### src/rtl/cic_interp_comb.sv
// Input comb and zero-stuffing upsampler for the CIC interpolator: one first-difference
// value per accepted PCM sample, followed by R-1 stuffed zeros, R = 2^os_sel.
module cic_interp_comb #(
    parameter int ODW = 16,
    parameter int IDW = 23
) (
    input  logic           clk_div,
    input  logic           reset_n,
    input  logic [2:0]     os_sel,
    input  logic [ODW-1:0] in_data,
    input  logic           in_valid,
    output logic           in_ready,
    output logic [IDW-1:0] data_out,
    output logic           out_valid,
    output logic           out_stb,
    output logic           underrun
);

    localparam int SXW = IDW - ODW - 1;

    logic [2:0]     os_sel_q;
    logic [5:0]     cnt_q, cnt_d;
    logic [ODW-1:0] prev_q, prev_d;
    logic [IDW-1:0] data_q, data_d;
    logic           valid_q, valid_d;
    logic           stb_q, stb_d;
    logic           und_q, und_d;

    logic           os_legal;
    logic           enabled;
    logic           phase0;
    logic           cnt_last;
    logic [6:0]     r_m1;
    logic [ODW:0]   diff;
    logic [IDW-1:0] diff_ext;

    // A changed os_sel disables the block for one cycle, restarting the stream cleanly.
    assign os_legal = (os_sel != 3'd0) && (os_sel != 3'd7);
    assign enabled  = os_legal && (os_sel == os_sel_q);
    assign phase0   = (cnt_q == 6'd0);
    assign r_m1     = (7'd1 << os_sel) - 7'd1;
    assign cnt_last = ({1'b0, cnt_q} == r_m1);
    assign in_ready = enabled && phase0;

    // First difference at ODW+1 bits cannot overflow.
    assign diff = {in_data[ODW-1], in_data} - {prev_q[ODW-1], prev_q};

    generate
        if (SXW > 0) begin : g_sext
            assign diff_ext = {{SXW{diff[ODW]}}, diff};
        end else begin : g_nosext
            assign diff_ext = diff;
        end
    endgenerate

    always_comb begin
        cnt_d   = cnt_q;
        prev_d  = prev_q;
        data_d  = '0;
        valid_d = 1'b0;
        stb_d   = 1'b0;
        und_d   = 1'b0;
        if (!enabled) begin
            cnt_d  = 6'd0;
            prev_d = '0;
        end else begin
            cnt_d   = cnt_last ? 6'd0 : cnt_q + 6'd1;
            valid_d = 1'b1;
            if (phase0) begin
                stb_d = 1'b1;
                if (in_valid) begin
                    prev_d = in_data;
                    data_d = diff_ext;
                end else begin
                    // Missing sample: emit zero, keep prev so the input reads as held.
                    und_d = 1'b1;
                end
            end
        end
    end

    always_ff @(posedge clk_div or negedge reset_n) begin
        if (!reset_n) begin
            os_sel_q <= 3'd0;
            cnt_q    <= 6'd0;
            prev_q   <= '0;
            data_q   <= '0;
            valid_q  <= 1'b0;
            stb_q    <= 1'b0;
            und_q    <= 1'b0;
        end else begin
            os_sel_q <= os_sel;
            cnt_q    <= cnt_d;
            prev_q   <= prev_d;
            data_q   <= data_d;
            valid_q  <= valid_d;
            stb_q    <= stb_d;
            und_q    <= und_d;
        end
    end

    assign data_out  = data_q;
    assign out_valid = valid_q;
    assign out_stb   = stb_q;
    assign underrun  = und_q;

endmodule
### config.mk
export PLATFORM = ihp-sg13g2
export DESIGN_NAME = cic_interp_comb
export DESIGN_NICKNAME = d
export VERILOG_FILES = /design/src/rtl/cic_interp_comb.sv
export SDC_FILE = /design/constraint.sdc
export NUM_CORES = 1
export LEC_CHECK = 0
export BUFFER_PORTS_ARGS = -buffer_cell sg13g2_buf_2
export CAP_MARGIN = 20
export CORE_ASPECT_RATIO = 0.6
export CORE_UTILIZATION = 45
export DETAILED_ROUTE_END_ITERATION = 6
export GPL_TIMING_DRIVEN = 1
export PLACE_DENSITY = 0.79
export RECOVER_POWER = 100
export SETUP_SLACK_MARGIN = 0.05
export SLEW_MARGIN = 20
export SYNTH_ARGS = -nofsm -noshare
export SYNTH_HDL_FRONTEND = slang
export SYNTH_SLANG_ARGS = --single-unit
### constraint.sdc
create_clock -name clk_div -period 3.9 [get_ports clk_div]
set_clock_uncertainty 0.2 [all_clocks]
set_input_delay 0.78 -clock clk_div [delete_from_list [all_inputs] [get_ports clk_div]]
set_output_delay 0.78 -clock clk_div [all_outputs]
set_load 0.005 [all_outputs]
==> results.toml, run 1 <==
[run_status]
outcome = "completed"

[drt]
wl_metal2_mm = 4.189
drc_errors = 0
num_vias = 2153
wl_metal4_um = 265
wl_per_cell_um = 23.69
first_iter_violations = 117
post_drt_via_cell_ratio = 6.099
wl_metal3_mm = 3.906
final_antenna_net_count = 0
totalWireLength_mm = 8.361
first_pass_iters = 4

[hold_path]
min_from = "prev_q[14]$_DFFE_PN0P_"
holdPathEnd = "prev_q[14]$_DFFE_PN0P_"
holdCritPathClass = "reg2reg"
min_path_cells = 2

[setup_path]
cp.arrival_ns = 1.63
worstSetupPathType = "in2out"
worstPathMaxFanout = 8
critPathMaxStageDelay_ns = 0.17
cpMostUsedCell = "buf_1"
r2r_slack_ns = 1.93
crit_chain = "buf_1, nand2_1, nor3_1, a21oi_1, nor2_1, a221oi_1, nor2b_1, buf_1"
cp-start-kind = "input pin"
end_kind = "output port"
crit_path_top_delay_cell = "nor2b_1"
r2r_start = "prev_q[3]$_DFFE_PN0P_"
r2r_end = "data_out[14]$_DFF_PN0_"
r2r_cells = 9
critPathRequiredTime_ns = 2.92

[synthesis]
synth_area_um2 = 4485
synth.net_count = 311
yosysUniqueCellTypes = 26
yosys_register_bits = 45
yosys_warnings = 1
yosysSeqAreaShare_pct = 49.16
synthCells = 289
synth.avg_cell_area_um2 = 15.52

[placement]
portBuffers = 48
hpwl_mm = 6.585
pre_cts_ws_ns = 1.301
dpl_cell_area_um2 = 4948
gp_congestion = 0.5574

[clocking]
cts_setup_buffers = 0
worstSkewPairLatency_ns = 0.23
cts_tree = "built"
post_cts_resized = 0
h-tree-depth = 3
cts_sinks = 45
cts_buffers = 9
path_clk_slew_ns = 0.05
clk_path_buf_depth = 2
root_buffer = "buf_4"
hold_buffers = 0

[final_layout]
drive_gt1_share_pct = 7.365
final_common_cell = "buf_1"
n_antenna_cell = 0
layout_common_cells = "47 x buf_1, 45 x dfrbpq_1, 33 x inv_1"
fin_nets = 374
stdcell_area_um2 = 5031
synthToLayoutAreaGrowth_pct = 12.18

[floorplan]
ios = 49
coreArea_um2 = 9689
die_area_um2 = 18410
die_h_um = 112.3
tapCellCount = 0
start_util_pct = 46.29
die_w_um = 163.9
core.rowCount = 20

[timing]
hold_viol = 0
period_share_pct = 67.03
hold_ws_ns = 0.1176
drv_slew = 0
period_needed_ns = 2.614
rsz0062_at_grt = "no"
worstMarginPinSlew_ns = 0.4459
fin_ws_ns = 1.286
drv_fanout = 0
max_freq_mhz = 382.6
finalSetupViolCount = 0
timing.setup.tns_ns = 0
relSlewSlack_pct = 82.22

[job]
drv_cap = 0

[global_routing]
grt_pass1_wl_mm = 13.85
grt_max_degree = 9
grt_pass1_vias = 2235
overflow = 0
grt_use_metal2_pct = 16.36
grt_util_metal4_pct = 0
grtUsageTotal_pct = 6.663
metal3_usage_pct = 10.91
grt_antenna_before_repair = 0
grt.busiest_layer = "Metal2"

[power_and_ir_drop]
power_leakage_nw = 303.7
vdd_drop_max_mv = 4.727
powerDensity_nw_per_um2 = 177.8
p_total_w = 0.0008944
logic make-up after synthesis:
kind of cell | Yosys count | synth area share, %
compound gates | 65 | 15.20
xor+xnor | 25 | 8.092
flops | 45 | 49.16
buf+inv | 41 | 5.462
simple gates | 113 | 22.09
Yosys cell counts:
master | count | area (µm²)
dfrbpq_1 | 45 | 2204
inv_1 | 30 | 163.3
nor2_1 | 25 | 181.4
nand2_1 | 18 | 130.6
o21ai_1 | 18 | 163.3
a21oi_1 | 17 | 154.2
nand2b_1 | 17 | 154.2
a22oi_1 | 16 | 173.6
nor3_1 | 15 | 136.1
xnor2_1 | 15 | 217.7
buf_1 | 10 | 72.58
nor2b_1 | 10 | 90.72
xor2_1 | 10 | 145.2
and2_1 | 8 | 72.58
a21o_1 | 7 | 88.91
nand3_1 | 7 | 63.50
a221oi_1 | 6 | 87.09
nor4_1 | 4 | 43.55
and3_1 | 3 | 38.10
or3_1 | 2 | 25.40
a21o_2 | 1 | 14.52
and4_1 | 1 | 14.52
buf_2 | 1 | 9.072
nand2b_2 | 1 | 14.52
nand4_1 | 1 | 10.89
or4_1 | 1 | 14.52
through the flow:
step                utilization, %  cells
floorplan                        -    289
global placement             51.07    341
detailed placement           51.07    341
CTS                          52.58    353
global route                 51.93    353
finish                       51.93    353
flip-flops by register name, summed over array words and instances (netlist names):
register,count
data_out,17
underrun,1
out_valid,1
cnt_q,6
out_stb,1
prev_q,16
os_sel_q,3
worst max-delay path: cells and delay by family:
family                 cells  cell delay, ns
AOI/OAI and AO/OA          2            0.11
buffers and inverters      2            0.26
and+or+nand+nor            4            0.48
where the power goes:
part	internal, W	switching, W
combinational	0.0000277	0.0000401
clock	0.0000871	0.000102
sequential	0.000633	0.00000420
layout make-up:
| cell class | instances | area (µm²) |
|---|---|---|
| Clock buffer | 9 | 130.6 |
| Inverter | 30 | 163.3 |
| Sequential cell | 45 | 2205 |
| Fill cell | 597 | 4658 |
| Multi-Input combinational cell | 203 | 2030 |
| Clock inverter | 3 | 16.33 |
| Timing Repair Buffer | 63 | 486.3 |
worst max path at each step:
stage / startpoint / to / cells after the start
final: os_sel[0] / in_ready / 8
after global routing: os_sel[0] / in_ready / 8
after CTS: os_sel[1] / in_ready / 8
after detailed placement: in_data[3] / data_out[14]$_DFF_PN0_ / 10
after global placement: os_sel[1] / in_ready / 8
after floorplan: os_sel[0] / in_ready / 7
per-layer routing:
layer,vias to the layer above,part of all wire (%)
Metal4,0,3.2
Metal1,1139,-
Metal3,48,47
Metal2,966,50
Metal5,-,0
Note: power is estimated with default switching activity, not from simulation.
==> run 2: changes to the inputs <==
PLACE_DENSITY = 0.82   (was 0.79)
clock period = 2.1 ns   (was 3.9 ns; I/O delays follow)
==> run 2 against run 1 <==
Net effect:
- sequential power increased by 85%
- cell area increased by 0.83%
- first-iteration DRC count down 10%
- non-clock buffer count is 5 higher
- worst hold slack got worse by 0.0021 ns
- sequential share of layout area is 0.36 points lower
==> results.toml, run 2 (synthesized netlist as in run 1, its figures left out) <==
[run_status]
outcome = "completed"

[timing]
finalSetupViolCount = 0
relSlewSlack_pct = 87.25
drv_slew = 0
timing.setup.tns_ns = 0
rsz0062_at_grt = "no"
hold_ws_ns = 0.1155
period_share_pct = 92.62
period_needed_ns = 1.945
hold_viol = 0
max_freq_mhz = 514.1
worstMarginPinSlew_ns = 0.3196
drv_fanout = 0

[drt]
first_iter_violations = 105
wl_metal3_mm = 3.825
wl_per_cell_um = 22.90
first_pass_iters = 4
wl_metal2_mm = 4.201
post_drt_via_cell_ratio = 5.947
totalWireLength_mm = 8.199
wl_metal4_um = 173
final_antenna_net_count = 0
drc_errors = 0
num_vias = 2129

[floorplan]
tapCellCount = 0
die_h_um = 112.3
coreArea_um2 = 9689
ios = 49
die_area_um2 = 18410
core.rowCount = 20
die_w_um = 163.9
start_util_pct = 46.29

[setup_path]
end_kind = "output port"
critPathRequiredTime_ns = 1.48
r2r_slack_ns = 0.25
cp.arrival_ns = 1.33
r2r_cells = 10
cp-start-kind = "input pin"
worstSetupPathType = "in2out"
r2r_start = "prev_q[3]$_DFFE_PN0P_"
worstPathMaxFanout = 8
r2r_end = "data_out[15]$_DFF_PN0_"

[clocking]
clk_path_buf_depth = 2
cts_tree = "built"
root_buffer = "buf_4"
post_cts_resized = 0
hold_buffers = 0
path_clk_slew_ns = 0.05
cts_sinks = 45
cts_buffers = 9
h-tree-depth = 3
cts_setup_buffers = 0
worstSkewPairLatency_ns = 0.23

[power_and_ir_drop]
vdd_drop_max_mv = 2.854
power_leakage_nw = 305.7
p_total_w = 0.001656
powerDensity_nw_per_um2 = 326.4

[global_routing]
grt_antenna_before_repair = 0
grt_pass1_wl_mm = 13.32
grt_pass1_vias = 2200
overflow = 0
grtUsageTotal_pct = 6.327
grt_max_degree = 9

[final_layout]
stdcell_area_um2 = 5073
stdcell_count = 358
fin_nets = 379
drive_gt1_share_pct = 8.101
synthToLayoutAreaGrowth_pct = 13.11
largest_reg_flops = 17
layout_common_cells = "49 x buf_1, 45 x dfrbpq_1, 33 x inv_1"
n_antenna_cell = 0
final_common_cell = "buf_1"

[hold_path]
holdCritPathClass = "reg2reg"
min_from = "prev_q[12]$_DFFE_PN0P_"
min_path_cells = 2
holdPathEnd = "prev_q[12]$_DFFE_PN0P_"

[placement]
gp_congestion = 0.5590
dpl_cell_area_um2 = 4997
portBuffers = 48
hpwl_mm = 6.685
dp.cells = 346

[job]
drv_cap = 0
run 2: critical path: stages:
cell      delay (ns)
buf_1           0.15
nand2_1         0.11
nor3_1          0.11
a21oi_1         0.06
nor2_1          0.07
a221oi_1        0.09
nor2b_1         0.19
buf_2           0.13
run 2: area by class of cell:
cell class                      instances  area (µm²)
Sequential cell                        45        2205
Clock buffer                            9       130.6
Fill cell                             569        4616
Multi-Input combinational cell        203        2030
Clock inverter                          3       16.33
Timing Repair Buffer                   68       528.0
Inverter                               30       163.3
run 2: stage by stage:
step	util, %	setup slack, ns
2_1_floorplan	-	0.2167
3_3_place_gp	51.57	0.04707
3_5_place_dp	51.57	0.005119
4_1_cts	53.09	0.2126
5_1_grt	52.36	0.07058
6_report	52.36	0.1549
run 2: per-layer routing:
metal / vias to the layer above / global-route usage [%] / part of all wire, %
Metal1: 1151 / - / -
Metal2: 943 / 15.52 / 51
Metal3: 35 / 10.37 / 47
Metal4: 0 / 0 / 2.1
Metal5: - / 0 / 0
run 2: report_power, final:
group          switching [W]  total (W)  internal (W)
logic              0.0000743   0.000127     0.0000525
registers         0.00000775    0.00118       0.00118
clock network       0.000183   0.000345      0.000162
total               0.000265    0.00166       0.00139
run 2: worst max-delay path by stage:
stage | start | end | slack, ns | cells after the start
final | os_sel[0] | in_ready | 0.15 | 8
after global placement | in_data[3] | data_out[15]$_DFF_PN0_ | 0.05 | 11
after global routing | in_data[3] | data_out[21]$_DFF_PN0_ | 0.07 | 11
after floorplan | in_data[3] | data_out[15]$_DFF_PN0_ | 0.22 | 9
after detailed placement | in_data[3] | data_out[15]$_DFF_PN0_ | 0.005 | 11
after CTS | os_sel[0] | in_ready | 0.21 | 8
==> run 3: changes to the inputs <==
ABC_AREA = 1   (was unset)
GPL_TIMING_DRIVEN = 0   (was 1)
PLACE_DENSITY = 0.83   (was 0.82)
==> run 3 against run 2 <==
Net effect:
- non-clock buffer count grew 2
- final cell count increased by 4.2%
- wire length is 4.6% lower
- sequential share of layout area increased by 1.3 points
- clock-buffer cell count unchanged
- first-iteration DRC count shrank 42%
- global-route usage shrank 0.15 points
==> results.toml, run 3 <==
[run_status]
outcome = "completed"

[floorplan]
coreArea_um2 = 9067
die_area_um2 = 17920
tapCellCount = 0
core.rowCount = 19
die_w_um = 161.5
die_h_um = 110.9
start_util_pct = 47.69
ios = 49

[synthesis]
synth_area_um2 = 4324
synthTopCellsByArea = "dfrbpq_1 51%, nand2_1 7.7%, nor2_1 5.9%"
ys_top_cells_by_count = "46 x nand2_1, 45 x dfrbpq_1, 42 x inv_1, 35 x nor2_1, 28 x o21ai_1"
synth.net_count = 323
yosysUniqueCellTypes = 22
synthCells = 301
synth_ff_type = "dfrbpq_1"
yosys_warnings = 1
synth_top_cell_area_share_pct = 50.99
yosysSeqAreaShare_pct = 50.99
yosys_register_bits = 45
yosysMostFrequentCell = "nand2_1"
synth.avg_cell_area_um2 = 14.36
synth_top_area_cell = "dfrbpq_1"

[power_and_ir_drop]
netSwitchingFraction_pct = 17.36
powerDensity_nw_per_um2 = 344.0
vdd_drop_max_mv = 7.502
pwr-share-seq_pct = 70.3
p_int_w = 0.001400
power_leakage_nw = 274.5
clkPwrFrac_pct = 21.0
combPwrFrac_pct = 8.7
p_total_w = 0.001695
power.switching_w = 0.0002943

[timing]
period_needed_ns = 1.885
relSlewSlack_pct = 87.64
drv_slew = 0
hold_viol = 0
drv_fanout = 0
rsz0062_at_grt = "no"
max_freq_mhz = 530.6
worstMarginPinSlew_ns = 0.3099
timing.setup.tns_ns = 0
period_share_pct = 89.74
finalSetupViolCount = 0

[global_routing]
grt_antenna_before_repair = 0
grtUsageTotal_pct = 6.179
grt_pass1_vias = 2037
grt_pass1_wl_mm = 12.28
overflow = 0
grt_max_degree = 9

[drt]
final_antenna_net_count = 0
post_drt_via_cell_ratio = 5.445
first_iter_violations = 61
num_vias = 2031
wl_per_cell_um = 20.97
drc_errors = 0
totalWireLength_mm = 7.823
first_pass_iters = 4

[setup_path]
worstSetupPathType = "in2reg"
worstPathMaxFanout = 3
critPathRequiredTime_ns = 2.00
crit_chain = "buf_2, nor2_2, o21ai_1, nand2_1, nand2_2, nand2_2, nand3_1, nand3_1, nand2_1, nand2_2, nand2_2, nand3_1, nand2_1, nand2_2, nand2_1, nand2_2, nand2_2, nand2_2, nand2_2, nand2_2, nor2_1"
r2r_slack_ns = 0.25
r2r_cells = 21
critPathMaxStageDelay_ns = 0.15
cpMostUsedCell = "nand2_2"
crit_path_top_delay_cell = "o21ai_1"
end_kind = "register"
cp.arrival_ns = 1.79
cp-start-kind = "input pin"

[clocking]
hold_buffers = 0
cts_tree = "built"
path_clk_slew_ns = 0.05
cts_setup_buffers = 0
cts_sinks = 45
worstSkewPairLatency_ns = 0.24
post_cts_resized = 0
h-tree-depth = 3
clk_path_buf_depth = 2
cts_buffers = 9
root_buffer = "buf_4"

[final_layout]
num-fill-cells = 542
fin_nets = 394
layout_common_cells = "50 x nand2_1, 50 x buf_1, 45 x inv_1, 45 x dfrbpq_1, 35 x nor2_1"
drive_gt1_share_pct = 13.94
n_antenna_cell = 0
regArea_um2 = 2205
multi_input_comb_area_um2 = 1784
synthToLayoutAreaGrowth_pct = 13.93
largest_reg_flops = 17

[hold_path]
holdCritPathClass = "reg2reg"
min_path_cells = 1

[placement]
gp_congestion = 0.4640
portBuffers = 48
hpwl_mm = 6.325

[job]
drv_cap = 0
[run 3: changes by cell type in the layout (fill, tap and decap cells not counted), moves of 4 or more]
| cell | delta |
|---|---|
| xnor2_1 | -8 |
| nand2b_1 | -12 |
| a221oi_1 | -6 |
| a22oi_1 | -12 |
| a21o_1 | -7 |
| nand2_2 | +18 |
| xor2_1 | -7 |
| nor3_1 | -7 |
| nor4_1 | -4 |
| inv_1 | +12 |
| and2_1 | -5 |
| nor2_1 | +10 |
| o21ai_1 | +10 |
| nand2_1 | +32 |
[run 3: final timing paths]
check / startpoint / to
max in group asynchronous: reset_n / cnt_q[2]$_DFF_PN0_
setup reg to reg: prev_q[0]$_DFFE_PN0P_ / data_out[14]$_DFF_PN0_
setup / recovery: in_data[0] / data_out[14]$_DFF_PN0_
min in group asynchronous: reset_n / prev_q[8]$_DFFE_PN0P_
hold reg to reg: cnt_q[0]$_DFF_PN0_ / cnt_q[0]$_DFF_PN0_
hold / removal: cnt_q[0]$_DFF_PN0_ / cnt_q[0]$_DFF_PN0_
[run 3: per-layer routing]
layer,vias up,wire (µm),global-route usage (%)
Metal4,0,117,0
Metal1,1119,-,-
Metal2,888,4089,14.94
Metal5,-,0,0
Metal3,24,3616,10.32
[run 3: stage by stage]
step                      std cells  setup WS, ns  utilization, %  area (µm²)  hold WS (ns)
after floorplan                 301        0.2824               -        4324       0.05862
after global placement          349       0.04500           52.49        4759       0.07549
after detailed placement        361      0.005621           53.45        4846       0.07263
after CTS                       373        0.2492           55.07        4993       0.08669
after global routing            373       0.05799           54.33        4926       0.08727
final                           373        0.2154           54.33        4926       0.08803
[run 3: cells by family after synthesis]
| logic type | Yosys count | share of synthesized area, % |
|---|---|---|
| AND/OR/NAND/NOR | 140 | 27.15 |
| AO/OA/AOI/OAI | 52 | 11.08 |
| XOR/XNOR | 10 | 3.357 |
| flip-flops | 45 | 50.99 |
| buffers and inverters | 54 | 7.428 |
[run 3: area by class of cell]
| type | count | share of cell area (%) |
|---|---|---|
| Buffer | 10 | 1.473 |
| Clock inverter | 3 | 0.3315 |
| Clock buffer | 9 | 2.652 |
| Sequential cell | 45 | 44.75 |
| Timing Repair Buffer | 60 | 9.576 |
| Inverter | 44 | 5.009 |
| Multi-Input combinational cell | 202 | 36.21 |
[run 3: critical path, delay by kind of cell]
| family | cells | cell delay (ns) |
|---|---|---|
| AOI/OAI and AO/OA | 1 | 0.15 |
| buffers and inverters | 1 | 0.07 |
| and+or+nand+nor | 19 | 1.17 |
[run 3: power groups by stage]
stage          Combinational, W  Clock, W  Sequential (W)
3_3_place_gp           0.000142         0         0.00121
3_5_place_dp           0.000153         0         0.00121
4_1_cts                0.000153  0.000366         0.00119
2_1_floorplan         0.0000865         0         0.00121
6_report               0.000147  0.000356         0.00119
5_1_grt                0.000166  0.000395         0.00119
